`src/rtl/serial_ripple_subtractor.sv`:
```
// Bit-serial subtractor: d = a_in - b_in - bw_in, one bit per clock, LSB first.
// A single full-subtractor cell is reused; results load on the final bit edge.
module serial_ripple_subtractor #(
  parameter int unsigned WIDTH = 4
) (
  input  logic             clk,
  input  logic             rst_n,
  input  logic             start,
  input  logic [WIDTH-1:0] a_in,
  input  logic [WIDTH-1:0] b_in,
  input  logic             bw_in,
  output logic [WIDTH-1:0] d,
  output logic             bout,
  output logic             ovf,
  output logic             busy,
  output logic             done
);

  localparam int unsigned CntW = $clog2(WIDTH);
  localparam logic [CntW-1:0] LastBit = CntW'(WIDTH - 1);

  typedef enum logic [1:0] {StIdle, StShift, StDone} state_e;

  state_e state_q, state_d;

  logic [WIDTH-1:0] a_q, a_d;
  logic [WIDTH-1:0] b_q, b_d;
  logic [WIDTH-1:0] res_q, res_d;
  logic [WIDTH-1:0] d_q, d_d;
  logic [CntW-1:0]  cnt_q, cnt_d;
  logic             br_q, br_d;
  logic             bout_q, bout_d;
  logic             ovf_q, ovf_d;

  logic a_bit, b_bit, diff_bit, br_next;

  // Operands stay unshifted so their sign bits remain available for ovf.
  assign a_bit    = a_q[cnt_q];
  assign b_bit    = b_q[cnt_q];
  assign diff_bit = a_bit ^ b_bit ^ br_q;
  assign br_next  = (~a_bit & b_bit) | (~(a_bit ^ b_bit) & br_q);

  always_comb begin
    state_d = state_q;
    a_d     = a_q;
    b_d     = b_q;
    res_d   = res_q;
    d_d     = d_q;
    cnt_d   = cnt_q;
    br_d    = br_q;
    bout_d  = bout_q;
    ovf_d   = ovf_q;

    unique case (state_q)
      StIdle, StDone: begin
        if (start) begin
          state_d = StShift;
          a_d     = a_in;
          b_d     = b_in;
          br_d    = bw_in;
          cnt_d   = '0;
        end else begin
          state_d = StIdle;
        end
      end
      StShift: begin
        // MSB-in shift: after WIDTH steps bit 0 sits at res[0].
        res_d = {diff_bit, res_q[WIDTH-1:1]};
        br_d  = br_next;
        cnt_d = cnt_q + 1'b1;
        if (cnt_q == LastBit) begin
          state_d = StDone;
          d_d     = {diff_bit, res_q[WIDTH-1:1]};
          bout_d  = br_next;
          ovf_d   = (a_q[WIDTH-1] ^ b_q[WIDTH-1]) & (diff_bit ^ a_q[WIDTH-1]);
        end
      end
      default: state_d = StIdle;
    endcase
  end

  always_ff @(posedge clk or negedge rst_n) begin
    if (!rst_n) begin
      state_q <= StIdle;
      a_q     <= '0;
      b_q     <= '0;
      res_q   <= '0;
      d_q     <= '0;
      cnt_q   <= '0;
      br_q    <= 1'b0;
      bout_q  <= 1'b0;
      ovf_q   <= 1'b0;
    end else begin
      state_q <= state_d;
      a_q     <= a_d;
      b_q     <= b_d;
      res_q   <= res_d;
      d_q     <= d_d;
      cnt_q   <= cnt_d;
      br_q    <= br_d;
      bout_q  <= bout_d;
      ovf_q   <= ovf_d;
    end
  end

  assign d    = d_q;
  assign bout = bout_q;
  assign ovf  = ovf_q;
  assign busy = (state_q == StShift);
  assign done = (state_q == StDone);

endmodule

```
`config.mk`:
```
export PLATFORM = asap7
export DESIGN_NAME = serial_ripple_subtractor
export DESIGN_NICKNAME = d
export VERILOG_FILES = /design/src/rtl/serial_ripple_subtractor.sv
export SDC_FILE = /design/constraint.sdc
export NUM_CORES = 1
export LEC_CHECK = 0
export BUFFER_PORTS_ARGS = -buffer_cell BUFx2_ASAP7_75t_R
export CORE_MARGIN = 1
export CORE_UTILIZATION = 56
export CORNER = TC
export DETAILED_ROUTE_END_ITERATION = 8
export GPL_TIMING_DRIVEN = 0
export PLACE_DENSITY = 0.8
export SYNTH_ARGS = -nofsm -noshare
export SYNTH_HDL_FRONTEND = slang
export SYNTH_SLANG_ARGS = --single-unit
```
`constraint.sdc`:
```
# times in ps, capacitances in fF
create_clock -name clk -period 385 [get_ports clk]
set_input_delay 57.75 -clock clk [delete_from_list [all_inputs] [get_ports clk]]
set_output_delay 57.75 -clock clk [all_outputs]
set_load 5 [all_outputs]
```
==> impl_metrics.env, run 1 <==
export IMPL_start_util_pct=59.6
export IMPL_finalPower_uw=408
export IMPL_drt_m2_wl_um=104
export IMPL_vias=1115
export IMPL_utilization_pct=73.3
export IMPL_dr_wl_m3_um=135
export IMPL_async_flop_share_pct=100
export IMPL_sequentialPowerShare_pct=34.7
export IMPL_period_minus_slack_ps=348
export IMPL_max_slew_margin_pct=69.9
export IMPL_finalClockSkew_ps=4.00
export IMPL_tns_ps=0
export IMPL_r2r_start="cnt_q[1]$_DFFE_PN0P_"
export IMPL_worst_pin_slew_ps=96.4
export IMPL_clkPwrFrac_pct=9.0
export IMPL_clk_pin_slew_ps=37
export IMPL_synth_seq_area_share_pct=50.5
export IMPL_drive_above_1_share_pct=30.9
export IMPL_wl_per_cell_um=1.43
export IMPL_critPathArrivalTime_ps=384
export IMPL_period_share_pct=90.5
export IMPL_power_switching_uw=172
export IMPL_worstSetupEndpointType="flip-flop"
export IMPL_cts_sinks=22
export IMPL_drtIter0Drc=41
export IMPL_path_depth=8
export IMPL_status="completed"
export IMPL_pwr_density_cell_mw_per_mm2=20100
export IMPL_ctsHoldBuffers=0
export IMPL_clockRootBuffer="BUFx2"
export IMPL_cts_max_level=1
export IMPL_worstPathMaxFanout=10
export IMPL_setup_violations=0
export IMPL_synth_common_cells="22 x DFFASRHQNx1, 17 x INVx1, 11 x AND3x1"
export IMPL_drc_errors=0
export IMPL_yosys_top_cells_area="DFFASRHQNx1 51%, AND3x1 5.8%, AOI21x1 4.9%"
export IMPL_crit_buf_inv=2
export IMPL_die_w_um=7.43
export IMPL_io_buffers=19
export IMPL_ios=20
export IMPL_rows=19
export IMPL_startpoint_type="flip-flop"
export IMPL_path_delay_family="compound AO/OA/AOI/OAI gates"
export IMPL_grt_overflow_total=0
export IMPL_reg2regPathDepth=8
export IMPL_fin_area_um2=20.3
export IMPL_clockBufferDepth=2
export IMPL_ys_warnings_count=1
export IMPL_ys_flop_type="DFFASRHQNx1"
export IMPL_criticalPathCategory="flip-flop to flip-flop"
export IMPL_dpl_cell_area_um2=19.9
export IMPL_first_pass_iters=2
export IMPL_grt_pass1_wl_um=463
export IMPL_die_area_um2=55.2
export IMPL_swShare_pct=42.3
export IMPL_clk_latency_ps=47
export IMPL_syn_avg_cell_area_um2=0.153
export IMPL_cp_required_ps=421
export IMPL_rrSetupSlack_ps=37
export IMPL_maxCapViolCount=0
export IMPL_avgViaCountPerCell=5.87
export IMPL_synth_most_common_cell="DFFASRHQNx1"
export IMPL_cpPeakStageDelay_ps=73
export IMPL_yosys_area_top_type_share_pct=50.5
export IMPL_crit_start="cnt_q[1]$_DFFE_PN0P_"
export IMPL_die_h_um=7.43
export IMPL_core_um2=27.7
export IMPL_grt_setup_unrepaired="false"
export IMPL_grt_max_degree=23
export IMPL_layout_nets=166
export IMPL_synth_distinct_cells=26
export IMPL_setup_ws_ps=36.7
export IMPL_netlist_top_cell_by_area="DFFASRHQNx1"
export IMPL_ys_ff_latch=22
export IMPL_hold_class="input pin to asynchronous set/reset pin"
export IMPL_antennaDiodeCount=0
export IMPL_cts_resized=0
export IMPL_syn_instance_count=108
export IMPL_postCtsSetupRepairBufs=0
export IMPL_area_growth_pct=23.1
export IMPL_combinationalPowerShare_pct=56.2
export IMPL_pre_cts_slack_ps=42.0
export IMPL_leakage_uw=0.0124
export IMPL_synth_area_um2=16.5
export IMPL_routed_wl_m4_um=18
export IMPL_gp_congestion=0.470
export IMPL_crit_slowest_cell="DFFASRHQNx1"
export IMPL_hold_viol=0
export IMPL_dp_hpwl_um=206
export IMPL_grt_usage_pct=6.31
export IMPL_ant_nets=0
export IMPL_path_cells="BUFx3 -> NAND2x1 -> OA211x2 -> AO21x1 -> FAx1 -> INVx1 -> AND3x1 -> OA31x2"
export IMPL_wirelength_um=271
export IMPL_cts_tree="done"
export IMPL_fmax_mhz=2870
export IMPL_cts_buffers=3
export IMPL_p_int_uw=235
export IMPL_peakVddDrop_mv=9.72
export IMPL_slew_viol_final=0
export IMPL_grt_pass1_vias=1033
final timing paths:
path,end
max,ovf$_DFFE_PN0P_
min in group clk,a_q[1]$_DFFE_PN0P_
max reg2reg,ovf$_DFFE_PN0P_
min reg2reg,d[2]$_DFFE_PN0P_
min,b_q[0]$_DFFE_PN0P_
max in group asynchronous,a_q[3]$_DFFE_PN0P_
power groups by stage:
stage | sequential (uW) | combinational [uW] | clock, uW
6_report | 142 | 229 | 36.9
2_1_floorplan | 141 | 197 | 0
3_3_place_gp | 143 | 227 | 0
5_1_grt | 143 | 241 | 39.0
4_1_cts | 142 | 230 | 37.6
3_5_place_dp | 144 | 229 | 0
layer usage:
layer	part of all wire, %	track usage (%)	up-vias
M1	-	-	422
M2	38	14.7	609
M3	50	12.0	67
M4	6.6	1.81	17
M5	4.4	2.51	0
M6	0	0	0
M7	0	0	-
layout make-up:
cell class / count / area (um^2)
well taps: 38 / 1.11
multi-input cells: 60 / 6.59
tie cells: 22 / 0.962
clock buffers: 4 / 0.394
plain buffers: 6 / 0.656
fillers: 149 / 7.39
repair buffers: 19 / 1.39
flip-flops and latches: 22 / 8.34
inverters: 19 / 0.875
through the flow:
stage | cells | hold slack (ps)
floorplan | 129 | 36.6
global placement | 186 | 57.5
global route | 190 | 12.7
CTS | 190 | 16.4
finish | 190 | 14.5
detailed placement | 186 | 58.3
sequential cells by signal, summed over array words and instances, names as in the netlist:
name     count
bout         1
cnt_q        2
res_q        3
a_q          4
br_q         1
b_q          4
ovf          1
state_q      2
d            4
kinds of logic after synthesis:
logic type | count (synthesis) | synth area share (%)
fa+ha+maj | 1 | 1.24
other cells | 1 | 0.265
compound gates | 29 | 21.6
simple gates | 30 | 17.1
buf+inv | 25 | 9.28
flops | 22 | 50.5
cells in the final DEF (no fill, tap or decap):
| cell | netlist | layout |
|---|---|---|
| DFFASRHQNx1 | 22 | 22 |
| AND2x2 | 1 | 1 |
| FAx1 | 1 | 1 |
| TIEHIx1 | 1 | 22 |
| OA21x2 | 5 | 5 |
| BUFx6f | 2 | 2 |
| AO21x2 | 1 | 1 |
| NAND2x1 | 7 | 7 |
| BUFx2 | 1 | 23 |
| OR4x1 | 1 | 1 |
| BUFx4f | 1 | 1 |
| OA211x2 | 3 | 3 |
| INVx2 | 1 | 1 |
| NAND2x2 | 2 | 2 |
| BUFx3 | 2 | 2 |
| AND3x1 | 11 | 11 |
| AO221x1 | 1 | 1 |
| NOR2x1 | 3 | 3 |
| OAI21x1 | 1 | 1 |
| AO31x2 | 2 | 2 |
| AND4x1 | 5 | 5 |
| INVx3 | 1 | 1 |
| BUFx8 | 0 | 1 |
| OA31x2 | 2 | 2 |
| AO21x1 | 7 | 7 |
| AOI21x1 | 7 | 7 |
| INVx1 | 17 | 17 |
(Power assumes the default switching activity.)
==> run 2, diff against run 1 <==
--- a/config.mk
+++ b/config.mk
@@ -10,8 +10,9 @@
 export CORE_UTILIZATION = 56
 export CORNER = TC
 export DETAILED_ROUTE_END_ITERATION = 8
-export GPL_TIMING_DRIVEN = 0
 export PLACE_DENSITY = 0.8
+export REMOVE_ABC_BUFFERS = 1
+export SETUP_SLACK_MARGIN = 30.0
 export SYNTH_ARGS = -nofsm -noshare
 export SYNTH_HDL_FRONTEND = slang
 export SYNTH_SLANG_ARGS = --single-unit
==> impl_metrics.env, run 2 (same netlist as run 1, synthesis figures left out) <==
export IMPL_grt_max_degree=23
export IMPL_ant_nets=0
export IMPL_cpPeakStageDelay_ps=81
export IMPL_setup_violations=0
export IMPL_stdcell_count=184
export IMPL_dp_cells=180
export IMPL_fin_area_um2=19.6
export IMPL_crit_slowest_cell="DFFASRHQNx1"
export IMPL_criticalPathCategory="flip-flop to flip-flop"
export IMPL_ctsHoldBuffers=0
export IMPL_first_pass_iters=2
export IMPL_startpoint_type="flip-flop"
export IMPL_area_growth_pct=18.9
export IMPL_hold_class="input pin to asynchronous set/reset pin"
export IMPL_grt_usage_pct=6.06
export IMPL_wl_per_cell_um=1.45
export IMPL_multi_input_comb_area_um2=6.59
export IMPL_wirelength_um=266
export IMPL_grt_setup_unrepaired="false"
export IMPL_core_um2=27.7
export IMPL_pwr_density_cell_mw_per_mm2=19700
export IMPL_cp_required_ps=417
export IMPL_grt_pass1_vias=1032
export IMPL_clockRootBuffer="BUFx2"
export IMPL_endpoint="ovf$_DFFE_PN0P_"
export IMPL_cts_buffers=3
export IMPL_clk_pin_slew_ps=34
export IMPL_worstSetupEndpointType="flip-flop"
export IMPL_seq_area_um2=8.34
export IMPL_grt_overflow_total=0
export IMPL_path_cells="INVx1 -> OA211x2 -> AO21x1 -> FAx1 -> INVx1 -> AND3x1 -> OA31x2"
export IMPL_reg2reg_to="ovf$_DFFE_PN0P_"
export IMPL_reg2regPathDepth=7
export IMPL_gp_congestion=0.484
export IMPL_slew_viol_final=0
export IMPL_clk_latency_ps=47
export IMPL_path_common_cell="INVx1"
export IMPL_peakVddDrop_mv=10.3
export IMPL_leakage_uw=0.0113
export IMPL_rrSetupSlack_ps=46
export IMPL_tns_ps=0
export IMPL_period_share_pct=88.1
export IMPL_cts_max_level=1
export IMPL_start_util_pct=59.6
export IMPL_hold_viol=0
export IMPL_dpl_cell_area_um2=19.3
export IMPL_maxCapViolCount=0
export IMPL_drtIter0Drc=42
export IMPL_cts_tree="done"
export IMPL_drc_errors=0
export IMPL_vias=1103
export IMPL_die_area_um2=55.2
export IMPL_finalClockSkew_ps=4.55
export IMPL_status="completed"
export IMPL_avgViaCountPerCell=5.99
export IMPL_grt_pass1_wl_um=444
export IMPL_ios=20
export IMPL_die_h_um=7.43
export IMPL_dp_hpwl_um=200
export IMPL_fill_cells=141
export IMPL_crit_start="cnt_q[0]$_DFFE_PN0P_"
export IMPL_worst_pin_slew_ps=115
export IMPL_rows=19
export IMPL_io_buffers=19
export IMPL_drive_above_1_share_pct=28.1
export IMPL_worstPathMaxFanout=6
export IMPL_die_w_um=7.43
export IMPL_period_minus_slack_ps=339
export IMPL_r2r_start="cnt_q[0]$_DFFE_PN0P_"
export IMPL_antennaDiodeCount=0
export IMPL_critPathArrivalTime_ps=371
export IMPL_hold_slack_ps=16.0
export IMPL_max_slew_margin_pct=64.2
export IMPL_clockBufferDepth=2
export IMPL_layout_nets=161
export IMPL_mostFrequentLayoutCells="22 x DFFASRHQNx1, 22 x TIEHIx1, 22 x BUFx2"
export IMPL_cts_sinks=22
export IMPL_fmax_mhz=2950
export IMPL_finalPower_uw=388
run 2: timing repair:
action | CTS | global route
setup endpoints to repair | 0 | 1
setup buffers | 0 | 1
resized for setup | 0 | 0
run 2: report_power, final:
| part | switching, uW | internal [uW] | total, uW |
|---|---|---|---|
| clock | 19.3 | 8.18 | 27.5 |
| combinational | 117 | 93.0 | 210 |
| sequential | 33.0 | 117 | 150 |
| total | 169 | 218 | 388 |
run 2: layout make-up:
cell class              instances  area share, %
multi-input cells              60           33.6
inverters                      19           4.46
flip-flops and latches         22           42.5
clock buffers                   3           1.11
well taps                      38           5.65
repair buffers                 20           7.80
tie cells                      22           4.90
run 2: per-stage QoR:
stage,util (%),setup WS (ps)
floorplan,-,65.8
global placement,69.5,54.8
detailed placement,69.5,44.8
CTS,70.3,39.2
global route,70.8,33.0
finish,70.8,46.0
run 2: routing by layer:
| metal | up-vias | track usage, % | wire length, um |
|---|---|---|---|
| M1 | 411 | - | - |
| M2 | 602 | 13.1 | 94 |
| M3 | 70 | 12.0 | 132 |
| M4 | 20 | 1.38 | 23 |
| M5 | 0 | 3.33 | 15 |
| M6 | 0 | 0 | 0 |
| M7 | - | 0 | 0 |
run 2: critical path: cells and delay by family (launching register included):
kind	cells	cell delay, ps
adders and majority gates	1	63
buffers and inverters	2	51
AOI/OAI and AO/OA	3	98
and+or+nand+nor	1	29
DFF	1	81
run 2: worst min-delay path by stage:
stage | start | to | slack, ps
5_1_grt | rst_n | state_q[0]$_DFFE_PN0P_ | 16
3_3_place_gp | d[1]$_DFFE_PN0P_ | d[1]$_DFFE_PN0P_ | 58
2_1_floorplan | rst_n | a_q[0]$_DFFE_PN0P_ | 37
4_1_cts | rst_n | state_q[0]$_DFFE_PN0P_ | 18
3_5_place_dp | res_q[1]$_DFFE_PN0P_ | res_q[1]$_DFFE_PN0P_ | 58
6_report | rst_n | a_q[1]$_DFFE_PN0P_ | 16
==> run 3, diff against run 2 <==
--- a/config.mk
+++ b/config.mk
@@ -7,10 +7,10 @@
 export LEC_CHECK = 0
 export BUFFER_PORTS_ARGS = -buffer_cell BUFx2_ASAP7_75t_R
 export CORE_MARGIN = 1
-export CORE_UTILIZATION = 56
+export CORE_UTILIZATION = 60
 export CORNER = TC
 export DETAILED_ROUTE_END_ITERATION = 8
-export PLACE_DENSITY = 0.8
+export PLACE_DENSITY = 0.85
 export REMOVE_ABC_BUFFERS = 1
 export SETUP_SLACK_MARGIN = 30.0
 export SYNTH_ARGS = -nofsm -noshare
==> constraint.sdc (replaced) <==
# times in ps, capacitances in fF
create_clock -name clk -period 420 [get_ports clk]
set_input_delay 63 -clock clk [delete_from_list [all_inputs] [get_ports clk]]
set_output_delay 63 -clock clk [all_outputs]
set_load 5 [all_outputs]
==> impl_metrics.env, run 3 (same netlist as run 1, synthesis figures left out) <==
export IMPL_utilization_pct=73.9
export IMPL_drc_errors=0
export IMPL_core_um2=26.6
export IMPL_maxCapViolCount=0
export IMPL_ant_nets=0
export IMPL_stdcell_count=184
export IMPL_dp_hpwl_um=209
export IMPL_cts_resized=0
export IMPL_max_slew_margin_pct=63.6
export IMPL_setup_violations=0
export IMPL_worstPathMaxFanout=12
export IMPL_cts_sinks=22
export IMPL_m4_usage_pct=1.95
export IMPL_fmax_mhz=2930
export IMPL_period_minus_slack_ps=341
export IMPL_worstSetupEndpointType="flip-flop"
export IMPL_grt_max_degree=23
export IMPL_drtIter0Drc=53
export IMPL_grt_pass1_wl_um=466
export IMPL_io_buffers=19
export IMPL_slew_viol_final=0
export IMPL_cts_max_level=1
export IMPL_grt_usage_pct=7.03
export IMPL_ios=20
export IMPL_start_util_pct=62.1
export IMPL_mostFrequentLayoutCells="22 x DFFASRHQNx1, 22 x TIEHIx1, 22 x BUFx2"
export IMPL_multi_input_comb_area_um2=6.59
export IMPL_ctsHoldBuffers=0
export IMPL_grt_use_m3_pct=14.0
export IMPL_antennaDiodeCount=0
export IMPL_rrSetupSlack_ps=79
export IMPL_hold_slack_ps=20.6
export IMPL_worst_pin_slew_ps=117
export IMPL_area_growth_pct=19.1
export IMPL_clk_pin_slew_ps=37
export IMPL_wl_per_cell_um=1.44
export IMPL_r2r_start="cnt_q[1]$_DFFE_PN0P_"
export IMPL_pwr_density_cell_mw_per_mm2=18300
export IMPL_hold_viol=0
export IMPL_tns_ps=0
export IMPL_postCtsSetupRepairBufs=0
export IMPL_dp_cells=180
export IMPL_peakVddDrop_mv=8.61
export IMPL_die_h_um=7.24
export IMPL_clk_latency_ps=47
export IMPL_leakage_uw=0.0113
export IMPL_startpoint_type="flip-flop"
export IMPL_die_area_um2=52.5
export IMPL_hold_class="input pin to asynchronous set/reset pin"
export IMPL_clockRootBuffer="BUFx2"
export IMPL_grt_overflow_total=0
export IMPL_cp_required_ps=456
export IMPL_die_w_um=7.24
export IMPL_fill_cells=132
export IMPL_vias=1105
export IMPL_reg2regPathDepth=7
export IMPL_wirelength_um=265
export IMPL_first_pass_iters=2
export IMPL_gp_congestion=0.487
export IMPL_clockBufferDepth=2
export IMPL_critPathArrivalTime_ps=377
export IMPL_grt_pass1_vias=1085
export IMPL_layout_nets=160
export IMPL_grt_busiest_layer="M2"
export IMPL_criticalPathCategory="flip-flop to flip-flop"
export IMPL_reg2reg_to="ovf$_DFFE_PN0P_"
export IMPL_drive_above_1_share_pct=28.1
export IMPL_cts_tree="done"
export IMPL_period_share_pct=81.2
export IMPL_grt_setup_unrepaired="false"
export IMPL_rows=19
export IMPL_seq_area_um2=8.34
export IMPL_cts_buffers=3
export IMPL_finalClockSkew_ps=4.15
export IMPL_status="completed"
export IMPL_avgViaCountPerCell=6.01
export IMPL_m2_usage_pct=15.8
==> run 3: changes by cell type in the layout (fill, tap and decap cells not counted) <==
cell and change:
BUFx6f -1, BUFx8 +1
==> run 3: worst max path at each step <==
stage                         startpoint              end  slack (ps)  depth (start not counted)
finish              cnt_q[1]$_DFFE_PN0P_  ovf$_DFFE_PN0P_          79                          7
global route        cnt_q[1]$_DFFE_PN0P_  ovf$_DFFE_PN0P_          63                          7
CTS                 cnt_q[1]$_DFFE_PN0P_  ovf$_DFFE_PN0P_          79                          7
detailed placement  cnt_q[1]$_DFFE_PN0P_  ovf$_DFFE_PN0P_          83                          7
global placement    cnt_q[1]$_DFFE_PN0P_  ovf$_DFFE_PN0P_          91                          7
floorplan           cnt_q[1]$_DFFE_PN0P_  ovf$_DFFE_PN0P_         101                          7
==> run 3: final cells by class <==
type / instances / area share [%]
clock buffers: 4 / 2.00
inverters: 19 / 4.45
multi-input cells: 60 / 33.5
flip-flops and latches: 22 / 42.4
well taps: 38 / 5.64
tie cells: 22 / 4.90
repair buffers: 19 / 7.05
==> run 3: stage by stage <==
| stage | setup WS (ps) | instance area [um^2] | total power [uW] |
|---|---|---|---|
| 2_1_floorplan | 101 | 16.8 | 296 |
| 3_3_place_gp | 90.9 | 19.3 | 324 |
| 3_5_place_dp | 82.7 | 19.3 | 328 |
| 4_1_cts | 79.2 | 19.7 | 361 |
| 5_1_grt | 62.6 | 19.7 | 374 |
| 6_report | 79.0 | 19.7 | 360 |
==> run 3: critical path, stage by stage, from the launching register on <==
cell and delay [ps]:
DFFASRHQNx1 107, NAND2x1 15, OA211x2 38, AO21x1 26
FAx1 62, INVx1 23, AND3x1 29, OA31x2 27
==> run 3: metal layers <==
| layer | vias to the layer above | share of wire [%] | wire [um] |
|---|---|---|---|
| M1 | 410 | - | - |
| M2 | 608 | 35 | 93 |
| M3 | 72 | 50 | 132 |
| M4 | 15 | 9.1 | 24 |
| M5 | 0 | 5.3 | 14 |
| M6 | 0 | 0 | 0 |
| M7 | - | 0 | 0 |
==> run 3: power by group <==
part	total (uW)	internal (uW)	switching, uW
Clock	33.6	15.4	18.2
Combinational	185	82.1	102
Sequential	142	108	34.8
Total	360	205	155
